This design was run with a modified .lib file in place of the original IHP SG13G2 PDK's. Gate delays, capacitances and power were changed (see the excerpt below), so these are not the results of the original IHP SG13G2. The PDK's .lef, .gds and wire RC files are unchanged.

$ cat config.mk
export PLATFORM = ihp-sg13g2
export DESIGN_NAME = instr_encoder
export DESIGN_NICKNAME = d
export VERILOG_FILES = /design/src/rtl/instr_encoder.sv
export SDC_FILE = /design/constraint.sdc
export NUM_CORES = 1
export LEC_CHECK = 0
export ABC_AREA = 0
export BUFFER_PORTS_ARGS = -buffer_cell sg13g2_buf_2
export CORE_MARGIN = 17
export CORE_UTILIZATION = 47
export DETAILED_ROUTE_END_ITERATION = 8
export HOLD_SLACK_MARGIN = 0.03
export LIB_FILES = /design/modified/sg13g2_stdcell_typ_1p20V_25C.lib
export PLACE_DENSITY = 0.79
export SLEW_MARGIN = 25
export SYNTH_ARGS = -nofsm -noshare
export SYNTH_HDL_FRONTEND = slang
export SYNTH_SLANG_ARGS = --single-unit
$ cat constraint.sdc
create_clock -name clk -period 1.57 [get_ports clk]
set_input_delay 0.314 -clock clk [delete_from_list [all_inputs] [get_ports clk]]
set_output_delay 0.314 -clock clk [all_outputs]
set_load 0.005 [all_outputs]
$ cat src/rtl/instr_encoder.sv
// MIPS subset instruction encoder / program loader: encodes fields and writes words sequentially.
// Optional macro ENC_CHECK_EN: illegal op_sel is consumed without a write and sets sticky err.
module instr_encoder #(
  parameter int AW        = 8,
  parameter int DEPTH     = 256,
  parameter int BASE_ADDR = 0
) (
  input  logic          clk,
  input  logic          rst_n,
  input  logic          start,
  input  logic          stop,
  input  logic          in_valid,
  output logic          in_ready,
  input  logic [3:0]    op_sel,
  input  logic [4:0]    rs,
  input  logic [4:0]    rt,
  input  logic [4:0]    rd,
  input  logic [15:0]   imm,
  output logic          mem_we,
  input  logic          mem_ready,
  output logic [AW-1:0] mem_addr,
  output logic [31:0]   mem_wdata,
  output logic [AW:0]   count,
  output logic          full,
  output logic          done,
  output logic          err
);

  // state | meaning
  // IDLE  | not loading, inputs ignored
  // RUN   | accepting fields, writing words
  // DRAIN | stop seen, finishing pending write
  // FULL  | DEPTH words written, input blocked
  typedef enum logic [1:0] {IDLE, RUN, DRAIN, FULL} state_t;

  localparam logic [AW:0]   LAST_CNT = (AW+1)'(DEPTH - 1);
  localparam logic [AW-1:0] BASE     = AW'(BASE_ADDR);

  state_t      state, state_nxt;
  logic        restart;
  logic        done_nxt;
  logic        wr_done;
  logic        last_wr;
  logic        accept;
  logic        write_word;
  logic [31:0] enc;

  assign wr_done = mem_we && mem_ready;
  assign last_wr = (count == LAST_CNT) && !restart;
  assign accept  = in_valid && in_ready;

`ifdef ENC_CHECK_EN
  logic op_legal;
  assign op_legal   = (op_sel <= 4'd8);
  assign write_word = op_legal;

  always_ff @(posedge clk or negedge rst_n) begin
    if (!rst_n)                   err <= 1'b0;
    else if (start)               err <= 1'b0;
    else if (accept && !op_legal) err <= 1'b1;
  end
`else
  assign write_word = 1'b1;
  assign err        = 1'b0;
`endif

  always_comb begin
    enc = 32'h0;
    case (op_sel)
      4'd0: enc = {6'b000000, rs, rt, rd, 5'b0, 6'b100000};
      4'd1: enc = {6'b000000, rs, rt, rd, 5'b0, 6'b100010};
      4'd2: enc = {6'b000000, rs, rt, rd, 5'b0, 6'b100100};
      4'd3: enc = {6'b000000, rs, rt, rd, 5'b0, 6'b100101};
      4'd4: enc = {6'b000000, rs, rt, rd, 5'b0, 6'b101010};
      4'd5: enc = {6'b100011, rs, rt, imm};
      4'd6: enc = {6'b101011, rs, rt, imm};
      4'd7: enc = {6'b000100, rs, rt, imm};
      4'd8: enc = {6'b001000, rs, rt, imm};
      default: enc = 32'h0;
    endcase
  end

  always_ff @(posedge clk or negedge rst_n) begin
    if (!rst_n) state <= IDLE;
    else        state <= state_nxt;
  end

  always_comb begin
    state_nxt = state;
    case (state)
      IDLE:  if (start) state_nxt = RUN;
      RUN: begin
        if (start)                   state_nxt = RUN;
        else if (stop)               state_nxt = DRAIN;
        else if (wr_done && last_wr) state_nxt = FULL;
      end
      DRAIN: begin
        if (start)        state_nxt = RUN;
        else if (!mem_we) state_nxt = IDLE;
      end
      FULL: begin
        if (start)     state_nxt = RUN;
        else if (stop) state_nxt = IDLE;
      end
      default: state_nxt = IDLE;
    endcase
  end

  // The last-slot guard keeps a DEPTH+1'th word from being accepted behind the final write.
  always_comb begin
    in_ready = (state == RUN) && (!mem_we || (mem_ready && !last_wr));
    done_nxt = !start && (((state == DRAIN) && !mem_we) || ((state == FULL) && stop));
  end

  always_ff @(posedge clk or negedge rst_n) begin
    if (!rst_n) begin
      mem_we    <= 1'b0;
      mem_wdata <= 32'h0;
      mem_addr  <= BASE;
      count     <= '0;
      full      <= 1'b0;
      done      <= 1'b0;
      restart   <= 1'b0;
    end else begin
      done <= done_nxt;

      if (accept && write_word) begin
        mem_we    <= 1'b1;
        mem_wdata <= enc;
      end else if (wr_done) begin
        mem_we <= 1'b0;
      end

      // A start during a stalled write lets it finish at its old address first.
      if (wr_done) begin
        if (restart || start) begin
          mem_addr <= BASE;
          count    <= '0;
          restart  <= 1'b0;
        end else begin
          count <= count + 1'b1;
          if (!last_wr) mem_addr <= mem_addr + 1'b1;
        end
      end else if (start) begin
        count <= '0;
        if (mem_we) restart  <= 1'b1;
        else        mem_addr <= BASE;
      end

      if (start)                    full <= 1'b0;
      else if (wr_done && last_wr)  full <= 1'b1;
    end
  end

endmodule
$ cat ihp-sg13g2_excerpts/config.mk
# From ihp-sg13g2/config.mk (excerpt)
# A value set with ?= is a default, which the design's own settings replace.
export DONT_USE_CELLS += \
sg13g2_lgcp_1 \
sg13g2_sighold \
sg13g2_slgcp_1 \
sg13g2_dfrbp_2
export IO_PLACER_V ?= Metal2
export IO_PLACER_H ?= Metal3
export CORE_MARGIN ?= 17.5
export PLACE_DENSITY ?= 0.65
export MIN_ROUTING_LAYER    ?= Metal2
export MAX_ROUTING_LAYER    ?= Metal5
$ cat ihp-sg13g2_excerpts/tech.lef
# From ihp-sg13g2/lef/sg13g2_tech.lef (excerpt)
LAYER Metal2
  TYPE ROUTING ;
  DIRECTION VERTICAL ;
  PITCH 0.48 ;
  WIDTH 0.20 ;
END Metal2
LAYER Metal3
  TYPE ROUTING ;
  DIRECTION HORIZONTAL ;
  PITCH 0.42 ;
  WIDTH 0.20 ;
END Metal3
LAYER Metal4
  TYPE ROUTING ;
  DIRECTION VERTICAL ;
  PITCH 0.48 ;
  WIDTH 0.20 ;
END Metal4
LAYER Metal5
  TYPE ROUTING ;
  DIRECTION HORIZONTAL ;
  PITCH 0.42 ;
  WIDTH 0.20 ;
END Metal5
# From ihp-sg13g2/lef/sg13g2_stdcell.lef (excerpt)
SITE CoreSite
  CLASS CORE ;
  SIZE 0.48 BY 3.78 ;
END CoreSite
$ cat ihp-sg13g2_excerpts/setRC.tcl
# From ihp-sg13g2/setRC.tcl (excerpt)
# Resistance in kohm and capacitance in pF, per um of wire. Final timing uses extracted values instead.
set_layer_rc -layer Metal2 -resistance 2.53519E-03 -capacitance 1.69121E-04
set_layer_rc -layer Metal3 -resistance 1.54329E-03 -capacitance 1.82832E-04
set_layer_rc -layer Metal4 -resistance 6.31424E-04 -capacitance 1.66454E-04
set_layer_rc -layer Metal5 -resistance 6.84051E-04 -capacitance 8.57431E-05
set_wire_rc -signal -resistance 2.07259E-03 -capacitance 1.73072E-04
set_wire_rc -clock -resistance 2.48603E-03 -capacitance 1.44812E-04
$ cat ihp-sg13g2_excerpts/modified/cells.lib
/* modified .lib: these are not the original PDK's values */
/* Excerpt of the modified library that the flow read. It holds, for a selection of cell families,
   the type with the most instances after synthesis of the first run. It also covers part of the
   worst setup path after layout of the first run. Some of that path's arcs have their delay table,
   with only the index points near the path's slews and loads. Further tables are examples, with
   their first few index points only. Other cells, attributes and tables are omitted. */
/* /design/modified/sg13g2_stdcell_typ_1p20V_25C.lib (modified) */
library (sg13g2_stdcell_typ_1p20V_25C) {
  delay_model : table_lookup;
  capacitive_load_unit (1,pf);
  leakage_power_unit : "1pW";
  time_unit : "1ns";
  voltage_unit : "1V";
  input_threshold_pct_fall : 50;
  input_threshold_pct_rise : 50;
  nom_voltage : 1.2;
  output_threshold_pct_fall : 50;
  output_threshold_pct_rise : 50;
  slew_lower_threshold_pct_fall : 20;
  slew_lower_threshold_pct_rise : 20;
  slew_upper_threshold_pct_fall : 80;
  slew_upper_threshold_pct_rise : 80;
  power_lut_template (POWER_7x7ds1) {
    variable_1 : input_transition_time;
    variable_2 : total_output_net_capacitance;
  }
  lu_table_template (TIMING_DELAY_7x7ds1) {
    variable_1 : input_net_transition;
    variable_2 : total_output_net_capacitance;
  }
  power_lut_template (passive_POWER_7x1ds1) {
    variable_1 : input_transition_time;
  }
  cell (sg13g2_a21oi_1) {
    area : 9.072;
    cell_leakage_power : 97.3055;
    pin (Y) {
      direction : "output";
      function : "!((A1*A2)+B1)";
    }
    pin (A1) {
      direction : "input";
      capacitance : 0.00295364;
      rise_capacitance : 0.0029262;
      fall_capacitance : 0.00298108;
    }
    pin (A2) {
      direction : "input";
      capacitance : 0.0029885;
      rise_capacitance : 0.0030339;
      fall_capacitance : 0.0029431;
    }
    pin (B1) {
      direction : "input";
      capacitance : 0.00282072;
      rise_capacitance : 0.00288982;
      fall_capacitance : 0.00275163;
    }
  }
  cell (sg13g2_a21oi_2) {
    area : 14.5152;
    pin (Y) {
      direction : "output";
      function : "!((A1*A2)+B1)";
      timing () {
        related_pin : "A1";
        timing_sense : negative_unate;
        timing_type : combinational;
        cell_fall (TIMING_DELAY_7x7ds1) {
          index_1 ("0.0186, 0.0966");
          index_2 ("0.001, 0.0468");
          values ( \
            "0.0447572, 0.1657", \
            "0.0790176, 0.217818" \
          );
        }
      }
    }
    pin (A1) {
      direction : "input";
      capacitance : 0.00569678;
      rise_capacitance : 0.00564295;
      fall_capacitance : 0.0057506;
    }
    pin (A2) {
      direction : "input";
      capacitance : 0.00595867;
      rise_capacitance : 0.00604793;
      fall_capacitance : 0.00586942;
    }
    pin (B1) {
      direction : "input";
      capacitance : 0.00552731;
      rise_capacitance : 0.00566602;
      fall_capacitance : 0.00538859;
    }
  }
  cell (sg13g2_and2_1) {
    area : 9.072;
    cell_leakage_power : 167.884;
    pin (X) {
      direction : "output";
      function : "(A*B)";
      timing () {
        related_pin : "A";
        timing_sense : positive_unate;
        timing_type : combinational;
        cell_rise (TIMING_DELAY_7x7ds1) {
          index_1 ("0.0186, 0.0966, 0.174");
          index_2 ("0.001, 0.0234, 0.039");
          values ( \
            "0.112706, 0.229639, 0.303934", \
            "0.167428, 0.286017, 0.360182", \
            "0.203339, 0.323331, 0.397882" \
          );
        }
      }
      internal_power () {
        related_pin : "B";
        rise_power (POWER_7x7ds1) {
          index_1 ("0.0186, 0.0966");
          index_2 ("0.001, 0.0234");
          values ( \
            "0.00786682, 0.00827199", \
            "0.00761862, 0.00798133" \
          );
        }
      }
    }
    pin (A) {
      direction : "input";
      capacitance : 0.00320363;
      rise_capacitance : 0.00320591;
      fall_capacitance : 0.00320133;
    }
    pin (B) {
      direction : "input";
      capacitance : 0.00319551;
      rise_capacitance : 0.00326277;
      fall_capacitance : 0.00312825;
    }
  }
  cell (sg13g2_buf_1) {
    area : 7.2576;
    cell_leakage_power : 156.65;
    pin (X) {
      direction : "output";
      function : "A";
    }
    pin (A) {
      direction : "input";
      capacitance : 0.00239919;
      rise_capacitance : 0.00243029;
      fall_capacitance : 0.00236809;
    }
  }
  cell (sg13g2_buf_2) {
    area : 9.072;
    pin (X) {
      direction : "output";
      function : "A";
      timing () {
        related_pin : "A";
        timing_sense : positive_unate;
        timing_type : combinational;
        cell_fall (TIMING_DELAY_7x7ds1) {
          index_1 ("0.0186, 0.0966");
          index_2 ("0.001, 0.0468");
          values ( \
            "0.0695944, 0.139728", \
            "0.110955, 0.18257" \
          );
        }
      }
    }
    pin (A) {
      direction : "input";
      capacitance : 0.00277642;
      rise_capacitance : 0.00282278;
      fall_capacitance : 0.00273005;
    }
  }
  cell (sg13g2_dfrbpq_1) {
    area : 48.9888;
    cell_leakage_power : 602.409;
    pin (Q) {
      direction : "output";
      function : "IQ";
      timing () {
        related_pin : "CLK";
        timing_sense : non_unate;
        timing_type : rising_edge;
        cell_rise (TIMING_DELAY_7x7ds1) {
          index_1 ("0.0186, 0.0966");
          index_2 ("0.001, 0.0234");
          values ( \
            "0.182885, 0.259221", \
            "0.226843, 0.303851" \
          );
        }
      }
    }
    pin (CLK) {
      direction : "input";
      capacitance : 0.00282507;
      rise_capacitance : 0.00302874;
      fall_capacitance : 0.00258746;
      internal_power () {
        rise_power (passive_POWER_7x1ds1) {
          index_1 ("0.0186, 0.0966, 0.174");
          values ( \
            "0.00784323, 0.00756895, 0.0075877" \
          );
        }
      }
    }
    pin (D) {
      direction : "input";
      capacitance : 0.00144801;
      rise_capacitance : 0.00143772;
      fall_capacitance : 0.00145831;
    }
    pin (RESET_B) {
      direction : "input";
      capacitance : 0.00518839;
      rise_capacitance : 0.00519852;
      fall_capacitance : 0.00517995;
    }
    ff (IQ,IQN) {
      clear : "RESET_B'";
      clocked_on : "CLK";
      next_state : "D";
    }
  }
  cell (sg13g2_inv_1) {
    area : 5.4432;
    cell_leakage_power : 54.1828;
    pin (Y) {
      direction : "output";
      function : "!(A)";
      timing () {
        related_pin : "A";
        timing_sense : negative_unate;
        timing_type : combinational;
        cell_rise (TIMING_DELAY_7x7ds1) {
          index_1 ("0.0186, 0.0966, 0.174");
          index_2 ("0.001, 0.0234");
          values ( \
            "0.0396899, 0.163851", \
            "0.0768785, 0.245841", \
            "0.0954564, 0.310788" \
          );
        }
      }
    }
    pin (A) {
      direction : "input";
      capacitance : 0.00318287;
      rise_capacitance : 0.00324031;
      fall_capacitance : 0.00312544;
    }
  }
  cell (sg13g2_mux2_1) {
    area : 18.144;
    cell_leakage_power : 371.972;
    pin (X) {
      direction : "output";
      function : "(!S*A0)+(S*A1)";
      timing () {
        related_pin : "A0";
        timing_sense : positive_unate;
        timing_type : combinational;
        cell_rise (TIMING_DELAY_7x7ds1) {
          index_1 ("0.0186, 0.0966, 0.174");
          index_2 ("0.001, 0.0234");
          values ( \
            "0.115866, 0.219437", \
            "0.16795, 0.272008", \
            "0.203392, 0.308761" \
          );
        }
      }
      internal_power () {
        related_pin : "S";
        rise_power (POWER_7x7ds1) {
          index_1 ("0.0186, 0.0966");
          index_2 ("0.001, 0.0234");
          values ( \
            "0.00726142, 0.0075659", \
            "0.00718834, 0.00747738" \
          );
        }
      }
    }
    pin (A0) {
      direction : "input";
      capacitance : 0.00247469;
      rise_capacitance : 0.00251248;
      fall_capacitance : 0.00243689;
    }
    pin (A1) {
      direction : "input";
      capacitance : 0.0025673;
      rise_capacitance : 0.00260494;
      fall_capacitance : 0.00252966;
    }
    pin (S) {
      direction : "input";
      capacitance : 0.00449478;
      rise_capacitance : 0.00453597;
      fall_capacitance : 0.00445359;
    }
  }
  cell (sg13g2_nand2_1) {
    area : 7.2576;
    cell_leakage_power : 75.5584;
    pin (Y) {
      direction : "output";
      function : "!(A*B)";
    }
    pin (A) {
      direction : "input";
      capacitance : 0.00366513;
      rise_capacitance : 0.0037181;
      fall_capacitance : 0.00361216;
    }
    pin (B) {
      direction : "input";
      capacitance : 0.00378221;
      rise_capacitance : 0.00393196;
      fall_capacitance : 0.00363245;
    }
  }
  cell (sg13g2_nand3_1) {
    area : 9.072;
    pin (Y) {
      direction : "output";
      function : "!(A*B*C)";
      timing () {
        related_pin : "C";
        timing_sense : negative_unate;
        timing_type : combinational;
        cell_fall (TIMING_DELAY_7x7ds1) {
          index_1 ("0.0186, 0.0966, 0.174");
          index_2 ("0.001, 0.0234, 0.039");
          values ( \
            "0.0622947, 0.209839, 0.311133", \
            "0.0903533, 0.243902, 0.345738", \
            "0.108879, 0.272699, 0.375878" \
          );
        }
      }
    }
    pin (A) {
      direction : "input";
      capacitance : 0.00365731;
      rise_capacitance : 0.00370299;
      fall_capacitance : 0.00361163;
    }
    pin (B) {
      direction : "input";
      capacitance : 0.00382205;
      rise_capacitance : 0.00395594;
      fall_capacitance : 0.00368817;
    }
    pin (C) {
      direction : "input";
      capacitance : 0.00378355;
      rise_capacitance : 0.00393732;
      fall_capacitance : 0.00362977;
    }
  }
  cell (sg13g2_nor2_1) {
    area : 7.2576;
    cell_leakage_power : 62.1926;
    pin (Y) {
      direction : "output";
      function : "!(A+B)";
      timing () {
        related_pin : "A";
        timing_sense : negative_unate;
        timing_type : combinational;
        cell_rise (TIMING_DELAY_7x7ds1) {
          index_1 ("0.0186, 0.0966, 0.174");
          index_2 ("0.001, 0.0234");
          values ( \
            "0.0725699, 0.299146", \
            "0.113506, 0.352989", \
            "0.13575, 0.399969" \
          );
        }
      }
    }
    pin (A) {
      direction : "input";
      capacitance : 0.00374004;
      rise_capacitance : 0.00370498;
      fall_capacitance : 0.00377509;
    }
    pin (B) {
      direction : "input";
      capacitance : 0.00359044;
      rise_capacitance : 0.00368111;
      fall_capacitance : 0.00349977;
    }
  }
  cell (sg13g2_o21ai_1) {
    area : 9.072;
    cell_leakage_power : 102.578;
    pin (Y) {
      direction : "output";
      function : "!((A1+A2)*B1)";
      timing () {
        related_pin : "A1";
        timing_sense : negative_unate;
        timing_type : combinational;
        cell_rise (TIMING_DELAY_7x7ds1) {
          index_1 ("0.0186, 0.0966");
          index_2 ("0.001, 0.0234");
          values ( \
            "0.0868939, 0.290715", \
            "0.123953, 0.332842" \
          );
        }
      }
    }
    pin (A1) {
      direction : "input";
      capacitance : 0.00340527;
      rise_capacitance : 0.00349882;
      fall_capacitance : 0.00331171;
    }
    pin (A2) {
      direction : "input";
      capacitance : 0.00337401;
      rise_capacitance : 0.00356282;
      fall_capacitance : 0.0031852;
    }
    pin (B1) {
      direction : "input";
      capacitance : 0.00324173;
      rise_capacitance : 0.00333262;
      fall_capacitance : 0.00315084;
    }
  }
  cell (sg13g2_or2_1) {
    area : 9.072;
    cell_leakage_power : 155.108;
    pin (X) {
      direction : "output";
      function : "(A+B)";
    }
    pin (A) {
      direction : "input";
      capacitance : 0.00207375;
      rise_capacitance : 0.00206581;
      fall_capacitance : 0.00208168;
    }
    pin (B) {
      direction : "input";
      capacitance : 0.00192958;
      rise_capacitance : 0.00197313;
      fall_capacitance : 0.00188603;
    }
  }
  cell (sg13g2_or4_1) {
    area : 14.5152;
    pin (X) {
      direction : "output";
      function : "(A+B+C+D)";
      timing () {
        related_pin : "C";
        timing_sense : positive_unate;
        timing_type : combinational;
        cell_fall (TIMING_DELAY_7x7ds1) {
          index_1 ("0.0966, 0.174");
          index_2 ("0.001, 0.0234");
          values ( \
            "0.291635, 0.424297", \
            "0.324111, 0.458072" \
          );
        }
      }
    }
    pin (A) {
      direction : "input";
      capacitance : 0.00217379;
      rise_capacitance : 0.00218486;
      fall_capacitance : 0.00216273;
    }
    pin (B) {
      direction : "input";
      capacitance : 0.00209761;
      rise_capacitance : 0.00212709;
      fall_capacitance : 0.00206813;
    }
    pin (C) {
      direction : "input";
      capacitance : 0.00207009;
      rise_capacitance : 0.00211291;
      fall_capacitance : 0.00202727;
    }
    pin (D) {
      direction : "input";
      capacitance : 0.00200112;
      rise_capacitance : 0.00208872;
      fall_capacitance : 0.00191353;
    }
  }
  cell (sg13g2_tielo) {
    area : 7.2576;
    cell_leakage_power : 74.6239;
    pin (L_LO) {
      direction : "output";
      function : "0";
    }
  }
  cell (sg13g2_xor2_1) {
    area : 14.5152;
    cell_leakage_power : 214.388;
    pin (X) {
      direction : "output";
      function : "(A^B)";
      timing () {
        related_pin : "A";
        timing_sense : non_unate;
        timing_type : combinational;
        cell_rise (TIMING_DELAY_7x7ds1) {
          index_1 ("0.0186, 0.0966, 0.174");
          index_2 ("0.001, 0.0234");
          values ( \
            "0.0681224, 0.221174", \
            "0.101314, 0.25957", \
            "0.121626, 0.291891" \
          );
        }
      }
    }
    pin (A) {
      direction : "input";
      capacitance : 0.00666451;
      rise_capacitance : 0.00674383;
      fall_capacitance : 0.00658518;
    }
    pin (B) {
      direction : "input";
      capacitance : 0.00595731;
      rise_capacitance : 0.00605145;
      fall_capacitance : 0.00586316;
    }
  }
}
# results with the modified .lib
* Word-level counts from Yosys, hierarchy flattened
Index checks and enable logic that the tools add are counted.
Storage, ports and cells: register bits 55, input bits 41
Operators by class: $add $sub $neg 2, reduce and logical (&&, ||, !) cells 25, equal/unequal tests 19, muxes and demuxes 26
Operators by type and width (count):
- one-hot mux 32 bit (9 select lines) | 1
- 2-to-1 mux 8 bit | 5
- 2-to-1 mux 9 bit | 3
- == test 4 x 3 -> 1 bit (second input constant) | 4
- 2-to-1 mux 2 bit | 8
- adder 9 x 1 -> 9 bit (second input constant) | 1
- == test 9 x 8 -> 1 bit (second input constant) | 1
- logical AND 1 bit | 9
- adder 8 x 1 -> 8 bit (second input constant) | 1
- == test 4 x 2 -> 1 bit (second input constant) | 2
- 2-to-1 mux 1 bit | 8
- one-hot mux 2 bit (4 select lines) | 1
- nonzero test 2 bit | 4
- != test 3 bit (second input constant) | 2
- AND reduction 3 bit | 2
- == test 2 bit (second input constant) | 2
- == test 4 x 1 -> 1 bit (second input constant) | 1
- == test 4 bit (second input constant) | 1
- logical NOT 1 bit | 4
- logical NOT 4 bit | 1
- != test 2 x 1 -> 1 bit (second input constant) | 2
- != test 4 bit (second input constant) | 1
- AND reduction 4 bit | 1
- logical OR 1 bit | 3
- other kinds (4) | 4

* Depth between registers and ports, before layout
Gate-level depths: netlist of the first run.
depth after elaboration 8, depth in mapped cells 7, mapped depth without buffers 5

* Worst setup path before layout of the first run
Ideal clock, no wire load.
kind register to register, start register count[1], end register mem_wdata[11], required time 1.421 ns, data arrival time 1.522 ns, cell stages (with the launch flop) 8, period minus slack after synthesis 1.671 ns, setup slack -0.101 ns, buffers on the path 2, cells stage by stage dfrbpq_1 > nand4_1 > or4_1 > nand2_1 > a21o_1 > buf_2 > buf_8 > mux2_1
Between the ends: word-level cells in the longest chain between the ends 7
Ends and longest elaborated chain:
- from (decl) | line 23 | output logic [AW:0] count,
- from (signal assigned) | line 141 | count <= count + 1'b1;
- == test 9 x 8 -> 1 bit | line 49 | assign last_wr = (count == LAST_CNT) && !restart;
- logical AND 1 bit | line 49
- logical NOT 1 bit
- logical AND 1 bit | line 111 | in_ready = (state == RUN) && (!mem_we || (mem_ready && !last_wr));
- logical OR 1 bit | line 111
- logical AND 1 bit | line 111
- logical AND 1 bit | line 50 | assign accept = in_valid && in_ready;
- to (signal assigned) | line 129 | mem_wdata <= enc;
- to (decl) | line 22 | output logic [31:0] mem_wdata,
No other way between the ends. A chain may end at the register's enable or synchronous reset.

* Final worst setup path of the first run
start register count[6], end output in_ready
Between the ends: word-level cells in the longest chain between the ends 6
Ends and longest elaborated chain:
- == test 9 x 8 -> 1 bit | line 49
- logical AND 1 bit | line 49
- logical NOT 1 bit
- logical AND 1 bit | line 111
- logical OR 1 bit | line 111
- logical AND 1 bit | line 111
- to (decl) | line 13 | output logic in_ready,
No other way between the ends.

* Cells and area after synthesis of the first run, for the excerpt's cell types
Instances and area:
- dfrbpq_1 | count 52, area of all instances 2547.4 um^2
- mux2_1 | count 32, area of all instances 580.6 um^2
- and2_1 | count 22, area of all instances 199.6 um^2
- o21ai_1 | count 22, area of all instances 199.6 um^2
- nand2_1 | count 17, area of all instances 123.4 um^2
- nor2_1 | count 14, area of all instances 101.6 um^2
- a21oi_1 | count 11, area of all instances 99.8 um^2
- inv_1 | count 11, area of all instances 59.9 um^2
- nand3_1 | count 8, area of all instances 72.6 um^2
- buf_1 | count 6, area of all instances 43.5 um^2
- buf_2 | count 3, area of all instances 27.2 um^2
- or2_1 | count 3, area of all instances 27.2 um^2
- xor2_1 | count 2, area of all instances 29.0 um^2
- or4_1 | count 1, area of all instances 14.5 um^2
- tielo | count 1, area of all instances 7.3 um^2
- other types (17) | count 54, area of all instances 662.0 um^2
- all cells | count 259, area of all instances 4795.2 um^2

* Worst setup path after layout of the first run, arc by arc
Extracted parasitics: loads include the wires, and delays are computed at the effective capacitance, not at the whole load.
Start of the path: kind register to output, launch clock arrival 0.2712 ns
Arcs:
- dfrbpq_1 | timing arc CLK -> Q, edge in and out rise -> rise, wire delay to the input 0.0000 ns, input transition 0.0572 ns, fanout 2, output load 0.0086 pF, cell delay 0.2306 ns, output arrival 0.5018 ns
- nand3_1 | timing arc C -> Y, edge in and out rise -> fall, wire delay to the input 0.0001 ns, input transition 0.0523 ns, fanout 2, output load 0.0094 pF, cell delay 0.1304 ns, output arrival 0.6323 ns
- or4_1 | timing arc C -> X, edge in and out fall -> fall, wire delay to the input 0.0001 ns, input transition 0.1096 ns, fanout 2, output load 0.0150 pF, cell delay 0.3802 ns, output arrival 1.0126 ns
- nand2_2 | timing arc A -> Y, edge in and out fall -> rise, wire delay to the input 0.0003 ns, input transition 0.1234 ns, fanout 2, output load 0.0120 pF, cell delay 0.0717 ns, output arrival 1.0846 ns
- a21oi_2 | timing arc A1 -> Y, edge in and out rise -> fall, wire delay to the input 0.0001 ns, input transition 0.0560 ns, fanout 1, output load 0.0111 pF, cell delay 0.0896 ns, output arrival 1.1743 ns
- buf_2 | timing arc A -> X, edge in and out fall -> fall, wire delay to the input 0.0003 ns, input transition 0.0722 ns, fanout 1, output load 0.0068 pF, cell delay 0.1071 ns, output arrival 1.2816 ns
At the end point: data arrival time 1.2817 ns, required time 1.2560 ns, setup slack -0.0257 ns

# results with the modified .lib
==> summary.txt, run 1 <==
Floorplanning
  • Core area: 0.00986 sq mm
  • Row cnt: 26
  • Die Wd: 135 microns
  • Starting density of the core: 0.486
  • Tap cells: 0
  • IO Count: 95
  • DIE HEIGHT: 135 microns
  • Die area: 0.0182 sq mm

Worst setup path
  • WP data arrival: 1.28 ns
  • CP max stage cell: or4_1
  • CP Capture Type: primary output
  • Crit path buf inv count: 1
  • Max FO, Critical Path: 2
  • Critical Path RT: 1.26 ns
  • Kind of critical path: flip-flop to primary output
  • Slowest cell delay on critical path: 0.38 ns
  • Crit path max-delay family: simple AND/OR/NAND/NOR gates
  • Cell Chain, Critical Path: nand3_1 -> or4_1 -> nand2_2 -> a21oi_2 -> buf_2
  • Critical path startpoint category: flip-flop

Power and ir drop
  • Clock Power Share: 0.195
  • Net Sw Frac: 0.240
  • VDD IR max: 3.79 mV
  • Lkg Pwr: 333 nW
  • Seq pwr share: 0.617
  • Comb pwr share: 0.188
  • P_int: 1.82 mW
  • Final Power: 2.39 mW
  • Power Density: 380 mW/mm^2
  • NetSw: 573 uW

Cells and area
  • Non-filler cells, final: 411
  • Final non-filler cell area: 0.00630 sq mm
  • Final core utilization: 0.639
  • Most common cell after layout, fill and taps aside: buf_2
  • Synth-to-Final Area Change: 31.3%
  • Ratio of cells with drive above 1 in the final layout: 0.319
  • Most frequent cells in the layout: 96 x buf_2, 48 x dfrbpq_1, 47 x buf_1
  • Net count, final: 447
  • Antenna Cells: 0

Routing
  • Initial DRC count: 141
  • Vias per inst: 5.64
  • Drc violations: 0
  • DRT antenna net count: 0
  • Drt pass-1 iters: 4
  • WL final: 10100 microns
  • Via Count: 2320
  • Routed len/inst: 24.6 microns

Placed design
  • HPWL after detailed placement: 8080 microns
  • # placed instances: 390
  • Post-place setup slack: -0.0703 ns
  • Port bufs: 92
  • Placed inst area: 0.00593 sq mm
  • Final Wtd Congestion: 0.587

Timing
  • Setup slack after layout: -0.0257 ns
  • Final hold slack: 0.247 ns
  • Worst Clk Skew: 0.00367 ns
  • Max-fanout violation count: 0
  • RSZ-0062 raised after global routing: true
  • Slew at the pin closest to its max-slew limit: 0.319 ns
  • Final Hold Viols: 0
  • Fin crit share: 1.02
  • Sum Neg Setup Slack: -0.0558 ns
  • Final setup violation count: 4
  • Final Critical Period: 1.60 ns
  • Slew margin rel.: 0.873
  • Slew Viols, Final: 0
  • F_max: 0.627 GHz

Status
  • Status: finished, violations left
  • Failing checks: setup timing

Yosys
  • Yosys warnings: 1
  • Seq/Total Area, Yosys: 0.531
  • Top cells by area, synth: dfrbpq_1 53%, mux2_1 12%, and2_1 4.2%, o21ai_1 4.2%, a21o_1 2.6%
  • Post-synth top area share: 0.531
  • Netlist cell types: 32
  • Syn Area/Cell: 18.5 sq um
  • Mapped Cells: 259
  • Synthesized cell area: 0.00480 sq mm
  • #FFs+latches synth: 52
  • Yosys top cell by area: dfrbpq_1

Clocking
  • Clock transition at path regs: 0.06 ns
  • Clk root buf: buf_4
  • TritonCTS buffer count: 9
  • TritonCTS clock tree: built
  • Worst-case clock buffer depth: 2
  • Htree depth: 3
  • Worst-Skew Late Latency: 0.27 ns
  • Num Clock Sinks: 52
  • Hold-fix buffers, CTS: 0

GRT
  • Largest net degree at the start of global routing: 9
  • Total global-route track usage: 0.0775
  • GRT overflow: 0
  • Initial antenna violation count: 0
  • First-pass GRT wire length: 15900 microns
  • Number of global-route vias before repair: 2478

Worst hold path
  • Min-Delay Path Class: input pin to flip-flop

Run
  • Max_cap viols: 0
worst paths after layout:
path | startpoint | end | slack (ns) | depth (start not counted)
setup / recovery | count[6] | in_ready | -0.03 | 5
hold / removal | start | count[8] | 0.25 | 2
setup reg to reg | count[6] | mem_wdata[12] | -0.02 | 7
hold reg to reg | mem_wdata[5] | mem_wdata[5] | 0.42 | 1
max in group asynchronous | rst_n | mem_wdata[20] | 0.81 | 3
min in group asynchronous | rst_n | mem_addr[5] | 0.34 | 1
area by class of cell:
class | instances | area [sq um]
repair buffers | 149 | 1470
multi-input cells | 181 | 2020
fillers | 525 | 3560
inverters | 11 | 59.9
clock buffers | 12 | 152
clock inverters | 4 | 21.8
flip-flops and latches | 52 | 2550
tie cells | 2 | 14.5
power groups by stage:
stage | Sequential, mW | Combinational (mW) | Clock [mW]
final | 1.48 | 0.448 | 0.467
after global routing | 1.49 | 0.496 | 0.529
after CTS | 1.48 | 0.439 | 0.479
after detailed placement | 1.50 | 0.421 | 0
after global placement | 1.50 | 0.405 | 0
after floorplan | 1.50 | 0.203 | 0
repair_timing:
| item | CTS | global route |
|---|---|---|
| pin swaps | 5 | 3 |
| cloned | 0 | 0 |
| setup buffers | 5 | 0 |
| setup endpoints to repair | 24 | 39 |
| gates resized for setup | 9 | 9 |
layer usage:
| metal | vias to the layer above | wire [microns] | global-route usage |
|---|---|---|---|
| Metal4 | 0 | 127 | 0 |
| Metal1 | 1241 | - | - |
| Metal5 | - | 0 | 0 |
| Metal2 | 1047 | 5570 | 0.201 |
| Metal3 | 32 | 4400 | 0.119 |
synthesized netlist by cell type:
cell	number
buf_4	1
or3_2	2
a22oi_1	8
a21o_1	10
nor4_1	3
or4_1	1
or2_2	1
buf_8	4
nand3b_1	1
nor2b_1	4
nor3_2	1
tielo	1
nand3_1	8
and2_1	22
nor2_1	14
and3_1	2
a21oi_1	11
xor2_1	2
nand2_1	17
buf_1	6
inv_1	11
mux2_1	32
buf_2	3
nand2b_1	3
nand2_2	2
dfrbpq_1	52
nor3_1	8
and4_1	2
o21ai_1	22
nand4_1	1
or2_1	3
a221oi_1	1
cells by family (layout without fill, tap and decap cells):
kind of cell / Yosys count / count (layout) / synth area share
muxes: 32 / 32 / 0.121
other: 1 / 2 / 0.00151
and+or+nand+nor: 95 / 95 / 0.180
AOI/OAI and AO/OA: 52 / 52 / 0.110
xor gates and xnor gates: 2 / 2 / 0.00605
buffers and inverters: 25 / 176 / 0.0499
DFF: 52 / 52 / 0.531
state kept, by name (all words and copies together), names as in the netlist:
name and count:
full 1, mem_wdata 29, count 9, restart 1, mem_addr 8, state 2, mem_we 1, done 1
Note: power is estimated with default switching activity, not from simulation.
==> run 2: changes to the inputs <==
--- a/config.mk
+++ b/config.mk
@@ -5,14 +5,14 @@
 export SDC_FILE = /design/constraint.sdc
 export NUM_CORES = 1
 export LEC_CHECK = 0
-export ABC_AREA = 0
+export ABC_AREA = 1
 export BUFFER_PORTS_ARGS = -buffer_cell sg13g2_buf_2
 export CORE_MARGIN = 17
-export CORE_UTILIZATION = 47
+export CORE_UTILIZATION = 48
 export DETAILED_ROUTE_END_ITERATION = 8
-export HOLD_SLACK_MARGIN = 0.03
+export HOLD_SLACK_MARGIN = 0.08
 export LIB_FILES = /design/modified/sg13g2_stdcell_typ_1p20V_25C.lib
-export PLACE_DENSITY = 0.79
+export PLACE_DENSITY = 0.8
 export SLEW_MARGIN = 25
 export SYNTH_ARGS = -nofsm -noshare
 export SYNTH_HDL_FRONTEND = slang
# results with the modified .lib
==> run 2 against run 1 <==
- the run still ends with setup timing unresolved
- synthesized cell count increased by 38%
- synthesized area up 8.1%
- highest routed layer unchanged
- largest power group unchanged
- final area up 9.3%
- clock power is 1% lower
- critical endpoint unchanged
==> summary.txt, run 2 <==
Worst hold path
  • Hold Path Cell Cnt: 2 (unchanged)
  • Min-Delay Path Class: input pin to flip-flop

Timing
  • Slew at the pin closest to its max-slew limit: 0.268 ns (-0.0506 ns)
  • Final Hold Viols: 0 (unchanged)
  • Slew margin rel.: 0.893 (+0.0202)
  • Final hold slack: 0.226 ns (-0.0208 ns)
  • Setup slack after layout: -0.312 ns (-0.286 ns)
  • Max-fanout violation count: 0 (unchanged)
  • Fin crit share: 1.20 (+0.182)
  • F_max: 0.531 GHz (-15%)
  • Slew Viols, Final: 0 (unchanged)
  • Final setup violation count: 43 (+39)
  • Worst Clk Skew: 0.00982 ns (+0.00615 ns)
  • Sum Neg Setup Slack: -6.89 ns (-6.84 ns)
  • RSZ-0062 raised after global routing: true
  • Final Critical Period: 1.88 ns (+0.286 ns)

Power and ir drop
  • Net Sw Frac: 0.337 (+0.0975)
  • Power Density: 500 mW/mm^2 (+32%)
  • Clock Power Share: 0.134 (-0.061)
  • P_int: 2.28 mW (+25%)
  • Final Power: 3.44 mW (+44%)
  • Seq pwr share: 0.511 (-0.106)
  • VDD IR max: 8.01 mV (+110%)
  • Comb pwr share: 0.355 (+0.167)
  • Lkg Pwr: 311 nW (-6.7%)
  • NetSw: 1.16 mW (+100%)

Floorplanning
  • Core area: 0.0101 sq mm (+2.9%)
  • Die area: 0.0190 sq mm (+4.4%)
  • Tap cells: 0 (unchanged)
  • Row cnt: 26 (unchanged)
  • Starting density of the core: 0.511 (+0.0247)
  • IO Count: 95 (unchanged)
  • Die Wd: 138 microns (+2.2%)
  • DIE HEIGHT: 138 microns (+2.2%)

Routing
  • WL final: 11500 microns (+14%)
  • DRT antenna net count: 0 (unchanged)
  • Routed len/inst: 21.8 microns (-11%)
  • Top Metal Used: Metal4
  • DR WL Metal3: 5160 microns (+17%)
  • Initial DRC count: 252 (+79%)
  • Drt pass-1 iters: 4 (unchanged)
  • DRT Metal2 WL: 5970 microns (+7.2%)
  • Vias per inst: 5.44 (-3.7%)
  • Via Count: 2870 (+24%)
  • Drc violations: 0 (unchanged)
  • Metal4 routed WL: 377 microns (+200%)

Clocking
  • TritonCTS clock tree: built
  • Hold-fix buffers, CTS: 0 (unchanged)
  • Htree depth: 3 (unchanged)
  • Clk root buf: buf_4
  • TritonCTS buffer count: 9 (unchanged)
  • Worst-case clock buffer depth: 2 (unchanged)
  • Num Clock Sinks: 52 (unchanged)
  • Clock transition at path regs: 0.06 ns (about the same)
  • Worst-Skew Late Latency: 0.28 ns (about the same)

Cells and area
  • Most frequent cells in the layout: 101 x buf_2, 85 x nand2_1, 61 x buf_1
  • Net count, final: 564 (+26%)
  • Largest Register: mem_wdata
  • Max FFs per register: 29 (unchanged)
  • Synth-to-Final Area Change: 32.7%
  • Ratio of cells with drive above 1 in the final layout: 0.320 (+0.00134)
  • Most common cell after layout, fill and taps aside: buf_2
  • Largest regs: mem_wdata x29, count x9, mem_addr x8
  • Antenna Cells: 0 (unchanged)
  • Non-filler cells, final: 528 (+28%)

Worst setup path
  • Crit path buf inv count: 3 (+2)
  • CP dominant cell by count: buf_1
  • Critical Path RT: 1.26 ns (about the same)
  • Kind of critical path: flip-flop to primary output
  • Number of cells on the critical path: 9 (+4)
  • Cell Chain, Critical Path: nand3_1 -> nand3b_1 -> nor2b_2 -> buf_1 -> nand4_1 -> nand2_1 -> buf_1 -> a21oi_2 -> buf_2
  • Critical path startpoint category: flip-flop
  • R2R depth: 13 (+6)
  • WP data arrival: 1.57 ns (+0.29 ns)
  • CP max stage cell: dfrbpq_2
  • CP Capture Type: primary output
  • Slowest cell delay on critical path: 0.23 ns (-0.15 ns)
  • Max FO, Critical Path: 2 (unchanged)
  • Crit path max-delay family: simple AND/OR/NAND/NOR gates

GRT
  • Total global-route track usage: 0.0856 (+0.00805)
  • Largest net degree at the start of global routing: 9 (unchanged)
  • Number of global-route vias before repair: 3004 (+21%)
  • First-pass GRT wire length: 18500 microns (+17%)
  • Initial antenna violation count: 0 (unchanged)
  • GRT overflow: 0 (unchanged)

Status
  • Failing checks: setup timing
  • Status: finished, violations left

Yosys
  • Synth top cells by count: 92 x nand2_1, 52 x dfrbpq_1, 37 x inv_1, 30 x nand4_1, 22 x nand2_2
  • Top cells by area, synth: dfrbpq_1 49%, nand2_1 13%, nand4_1 6.3%, nand2_2 4.6%, inv_1 3.9%
  • Synth Flop Type: dfrbpq_1
  • Seq/Total Area, Yosys: 0.491 (-0.0398)
  • Post-synth top area share: 0.491 (-0.0398)
  • Yosys warnings: 1 (unchanged)
  • Yosys top cell by area: dfrbpq_1
  • Mapped Cells: 357 (+38%)
  • Synthesized cell area: 0.00518 sq mm (+8.1%)
  • #FFs+latches synth: 52 (unchanged)
  • Most frequent cell after synthesis: nand2_1
  • Syn Area/Cell: 14.5 sq um (-22%)
  • Netlist cell types: 28 (-13%)

Placed design
  • Post-place setup slack: -0.114 ns (-0.0435 ns)
  • Port bufs: 92 (unchanged)
  • Final Wtd Congestion: 0.549 (-6.4%)
  • # placed instances: 502 (+29%)
  • HPWL after detailed placement: 9350 microns (+16%)

Run
  • Max_cap viols: 0 (unchanged)
==> run 2: cell count changes after synthesis, moves of 8 or more <==
cell      change
buf_1         +8
a22oi_1       -8
nand2_2      +20
nand2_1      +75
and2_1       -21
mux2_1       -32
nand4_1      +29
nand3b_1      +8
inv_1        +26
nor2b_1      +12
a21o_1        -9
nand3_1      +12
==> run 2: timing repair <==
item	in CTS	in global routing
pin swaps	4	9
gates resized for setup	8	4
setup buffers	14	6
endpoints found under the hold margin	0	0
setup endpoints to repair	40	46
==> run 2: power by group through the flow <==
stage                     combinational (mW)  clock, mW  sequential, mW
after floorplan                        0.641          0            1.77
after global placement                  1.14          0            1.78
after detailed placement                1.16          0            1.78
after CTS                               1.22      0.472            1.76
after global routing                    1.36      0.530            1.79
final                                   1.22      0.462            1.76
==> run 2: logic make-up after synthesis <==
| family | share of synthesized area |
|---|---|
| compound gates | 0.0578 |
| xor+xnor | 0.00280 |
| buf+inv | 0.0823 |
| flops | 0.491 |
| other cells | 0.00140 |
| simple gates | 0.364 |
==> run 2: worst reg2reg max path: stages, from the launching register on <==
cell	delay, ns
dfrbpq_2	0.23
nand3_1	0.11
nand3b_1	0.17
nor2b_2	0.13
buf_1	0.11
nand4_1	0.16
nand2_1	0.09
buf_1	0.10
nand2_2	0.06
nand3_1	0.11
buf_8	0.14
buf_1	0.10
nand2_1	0.07
nand2_1	0.04
==> run 2: path summary, 6_finish.rpt <==
check | startpoint | end | slack [ns]
max in group asynchronous | rst_n | mem_wdata[19] | 0.59
worst max register to register | count[2] | mem_wdata[29] | -0.20
worst min register to register | mem_wdata[15] | mem_wdata[15] | 0.35
min in group asynchronous | rst_n | mem_addr[0] | 0.35
worst min-delay path | mem_ready | mem_we | 0.23
worst max-delay path | count[2] | in_ready | -0.31
==> run 2: routing by layer <==
| metal | vias up | track usage |
|---|---|---|
| Metal5 | - | 0 |
| Metal1 | 1543 | - |
| Metal4 | 0 | 0.00268 |
| Metal3 | 71 | 0.136 |
| Metal2 | 1256 | 0.214 |
==> run 2: area by class of cell <==
type | instances | area [sq um]
fillers | 509 | 3260
flip-flops and latches | 52 | 2550
multi-input cells | 245 | 2240
repair buffers | 174 | 1680
inverters | 39 | 216
clock buffers | 12 | 152
clock inverters | 4 | 21.8
tie cells | 2 | 14.5
==> run 2: through the flow <==
| stage | cell area, sq um | util |
|---|---|---|
| floorplan | 5210 | - |
| global placement | 6540 | 0.645 |
| detailed placement | 6540 | 0.645 |
| CTS | 6860 | 0.676 |
| global route | 6880 | 0.678 |
| finish | 6880 | 0.678 |
==> run 3: changes to the inputs <==
--- a/config.mk
+++ b/config.mk
@@ -8,11 +8,12 @@
 export ABC_AREA = 1
 export BUFFER_PORTS_ARGS = -buffer_cell sg13g2_buf_2
 export CORE_MARGIN = 17
-export CORE_UTILIZATION = 48
+export CORE_UTILIZATION = 49
+export CTS_BUF_LIST = sg13g2_buf_8
 export DETAILED_ROUTE_END_ITERATION = 8
 export HOLD_SLACK_MARGIN = 0.08
 export LIB_FILES = /design/modified/sg13g2_stdcell_typ_1p20V_25C.lib
-export PLACE_DENSITY = 0.8
+export PLACE_DENSITY = 0.81
 export SLEW_MARGIN = 25
 export SYNTH_ARGS = -nofsm -noshare
 export SYNTH_HDL_FRONTEND = slang
# results with the modified .lib
==> run 3 against run 2 <==
- the flow still finishes with violations (setup timing)
- critical path depth is 3 higher
- non-clock buffer count down 6
- die area shrank 1.5%
- register-to-register slack improved by 0.098 ns
- sequential cell count did not move
- clock skew is 0.0052 ns lower
- first-iteration DRC count shrank 16%
==> summary.txt, run 3 (same netlist as run 2, synthesis figures left out) <==
Timing
  • Slew at the pin closest to its max-slew limit: 0.255 ns (-0.0132 ns)
  • F_max: 0.598 GHz (+13%)
  • Final Critical Period: 1.67 ns (-0.209 ns)
  • Setup slack after layout: -0.102 ns (+0.209 ns)
  • Fin crit share: 1.07 (-0.133)
  • RSZ-0062 raised after global routing: true
  • Max-fanout violation count: 0 (unchanged)
  • Worst Clk Skew: 0.00459 ns (-0.00523 ns)
  • Final setup violation count: 41 (-4.7%)
  • Slew margin rel.: 0.898 (+0.00526)
  • Slew Viols, Final: 0 (unchanged)
  • Final hold slack: 0.319 ns (+0.0926 ns)
  • Sum Neg Setup Slack: -3.14 ns (+3.75 ns)
  • Final Hold Viols: 0 (unchanged)

GRT
  • First-pass GRT wire length: 18100 microns (-2.2%)
  • Total global-route track usage: 0.0827 (-0.00285)
  • Number of global-route vias before repair: 2928 (-2.5%)
  • Initial antenna violation count: 0 (unchanged)
  • GRT overflow: 0 (unchanged)
  • Largest net degree at the start of global routing: 9 (unchanged)

Worst hold path
  • Worst hold start: mem_ready
  • Min-Delay Path Class: input pin to flip-flop
  • Hold Path Cell Cnt: 2 (unchanged)
  • Hold Path Sink: mem_we

Routing
  • Via Count: 2812 (-2.0%)
  • Drt pass-1 iters: 4 (unchanged)
  • DRT antenna net count: 0 (unchanged)
  • WL final: 11300 microns (-1.9%)
  • Drc violations: 0 (unchanged)
  • Routed len/inst: 21.6 microns (-0.79%)
  • Vias per inst: 5.39 (-0.89%)
  • Initial DRC count: 212 (-16%)

Floorplanning
  • Tap cells: 0 (unchanged)
  • Starting density of the core: 0.516 (+0.00480)
  • Die area: 0.0187 sq mm (-1.5%)
  • Core area: 0.0100 sq mm (-0.93%)
  • Row cnt: 26 (unchanged)
  • IO Count: 95 (unchanged)
  • DIE HEIGHT: 137 microns (-0.77%)
  • Die Wd: 137 microns (-0.77%)

Placed design
  • Placed inst area: 0.00647 sq mm (-1.1%)
  • Post-place setup slack: -0.0672 ns (+0.0465 ns)
  • HPWL after detailed placement: 9110 microns (-2.5%)
  • Port bufs: 92 (unchanged)
  • Final Wtd Congestion: 0.584 (+6.3%)

Power and ir drop
  • VDD IR max: 3.42 mV (-57%)
  • Clock Power Share: 0.171 (+0.037)
  • Lkg Pwr: 300 nW (-3.6%)
  • NetSw: 1.22 mW (+5.5%)
  • Power Density: 526 mW/mm^2 (+5.1%)
  • P_int: 2.46 mW (+8.2%)
  • Net Sw Frac: 0.332 (-0.00554)
  • Comb pwr share: 0.350 (-0.005)
  • Seq pwr share: 0.479 (-0.032)

Worst setup path
  • WP data arrival: 1.74 ns (+0.17 ns)
  • Kind of critical path: flip-flop to flip-flop
  • R2R depth: 12 (-1)
  • Reg2Reg Setup Slack: -0.10 ns (+0.10 ns)
  • Reg2reg end: mem_wdata[12]
  • Critical path startpoint category: flip-flop
  • Max FO, Critical Path: 8 (+6)
  • RR Startpoint: count[2]
  • Critical Path RT: 1.63 ns (+0.37 ns)
  • CP Capture Type: flip-flop

Clocking
  • Htree depth: 3 (unchanged)
  • Worst-case clock buffer depth: 2 (unchanged)
  • TritonCTS clock tree: built
  • Hold-fix buffers, CTS: 0 (unchanged)
  • Clk root buf: buf_8
  • TritonCTS buffer count: 9 (unchanged)
  • Num Clock Sinks: 52 (unchanged)
  • Clock transition at path regs: 0.04 ns (-0.02 ns)
  • Worst-Skew Late Latency: 0.21 ns (-0.07 ns)

Cells and area
  • Largest Register: mem_wdata
  • Synth-to-Final Area Change: 35.4%
  • Max FFs per register: 29 (unchanged)
  • Antenna Cells: 0 (unchanged)
  • Ratio of cells with drive above 1 in the final layout: 0.352 (+0.0324)
  • Most common cell after layout, fill and taps aside: buf_2
  • Net count, final: 558 (-1.1%)
  • Final non-filler cell area: 0.00702 sq mm (+2.0%)
  • Most frequent cells in the layout: 104 x buf_2, 74 x nand2_1, 49 x dfrbpq_1
  • Largest regs: mem_wdata x29, count x9, mem_addr x8

Run
  • Max_cap viols: 0 (unchanged)

Status
  • Status: finished, violations left
  • Failing checks: setup timing
-- run 3: changes by cell type in the layout (fill, tap and decap cells not counted), moves of 2 or more --
cell / before / now
buf_4: 13 / 6
buf_16: 1 / 4
buf_2: 101 / 104
buf_1: 61 / 48
nand2_1: 85 / 74
buf_8: 10 / 15
inv_1: 41 / 43
nand2_2: 29 / 40
-- run 3: how the worst max path moves through the flow --
stage              start  slack (ns)       endpoint
2_1_floorplan   count[1]       -0.02  mem_wdata[10]
3_3_place_gp   op_sel[0]      -0.004  mem_wdata[11]
3_5_place_dp    count[2]       -0.07  mem_wdata[17]
4_1_cts         count[0]       -0.09       in_ready
5_1_grt         count[2]       -0.27  mem_wdata[28]
6_report        count[2]       -0.10  mem_wdata[12]
-- run 3: critical path: stages (launching register included) --
cell	delay (ns)
dfrbpq_2	0.22
nand3_1	0.12
nand3b_1	0.18
nor2b_2	0.14
nand4_1	0.18
nand2_1	0.11
buf_1	0.11
nand2_2	0.06
nand3_1	0.07
buf_8	0.14
buf_16	0.11
nand2_2	0.05
nand2_2	0.03
-- run 3: cell type report --
type / instances / area [sq um]
inverters: 39 / 218
flip-flops and latches: 52 / 2550
repair buffers: 168 / 1700
multi-input cells: 245 / 2280
fillers: 482 / 3030
clock buffers: 9 / 212
tie cells: 2 / 14.5
clock inverters: 7 / 38.1
-- run 3: metal layers --
metal | GRT usage | up-vias | wire (microns)
Metal1 | - | 1526 | -
Metal2 | 0.217 | 1206 | 6120
Metal4 | 0 | 0 | 346
Metal3 | 0.126 | 80 | 4830
Metal5 | 0 | - | 0
-- run 3: power by group through the flow --
stage | combinational (mW) | sequential, mW | clock [mW]
4_1_cts | 1.25 | 1.77 | 0.646
3_3_place_gp | 1.11 | 1.77 | 0
3_5_place_dp | 1.14 | 1.78 | 0
6_report | 1.29 | 1.77 | 0.632
2_1_floorplan | 0.641 | 1.77 | 0
5_1_grt | 1.42 | 1.80 | 0.705
-- run 3: through the flow --
| step | power, mW | instances | util |
|---|---|---|---|
| 2_1_floorplan | 2.41 | 358 | - |
| 3_3_place_gp | 2.88 | 496 | 0.644 |
| 3_5_place_dp | 2.92 | 496 | 0.644 |
| 4_1_cts | 3.66 | 520 | 0.689 |
| 5_1_grt | 3.92 | 522 | 0.698 |
| 6_report | 3.69 | 522 | 0.698 |
-- run 3: repair_timing --
| action | 4_1_cts | 5_1_grt |
|---|---|---|
| setup buffers | 8 | 3 |
| endpoints found under the setup margin | 32 | 45 |
| endpoints found under the hold margin | 0 | 0 |
| gates resized for setup | 16 | 18 |
| pin swaps | 5 | 5 |
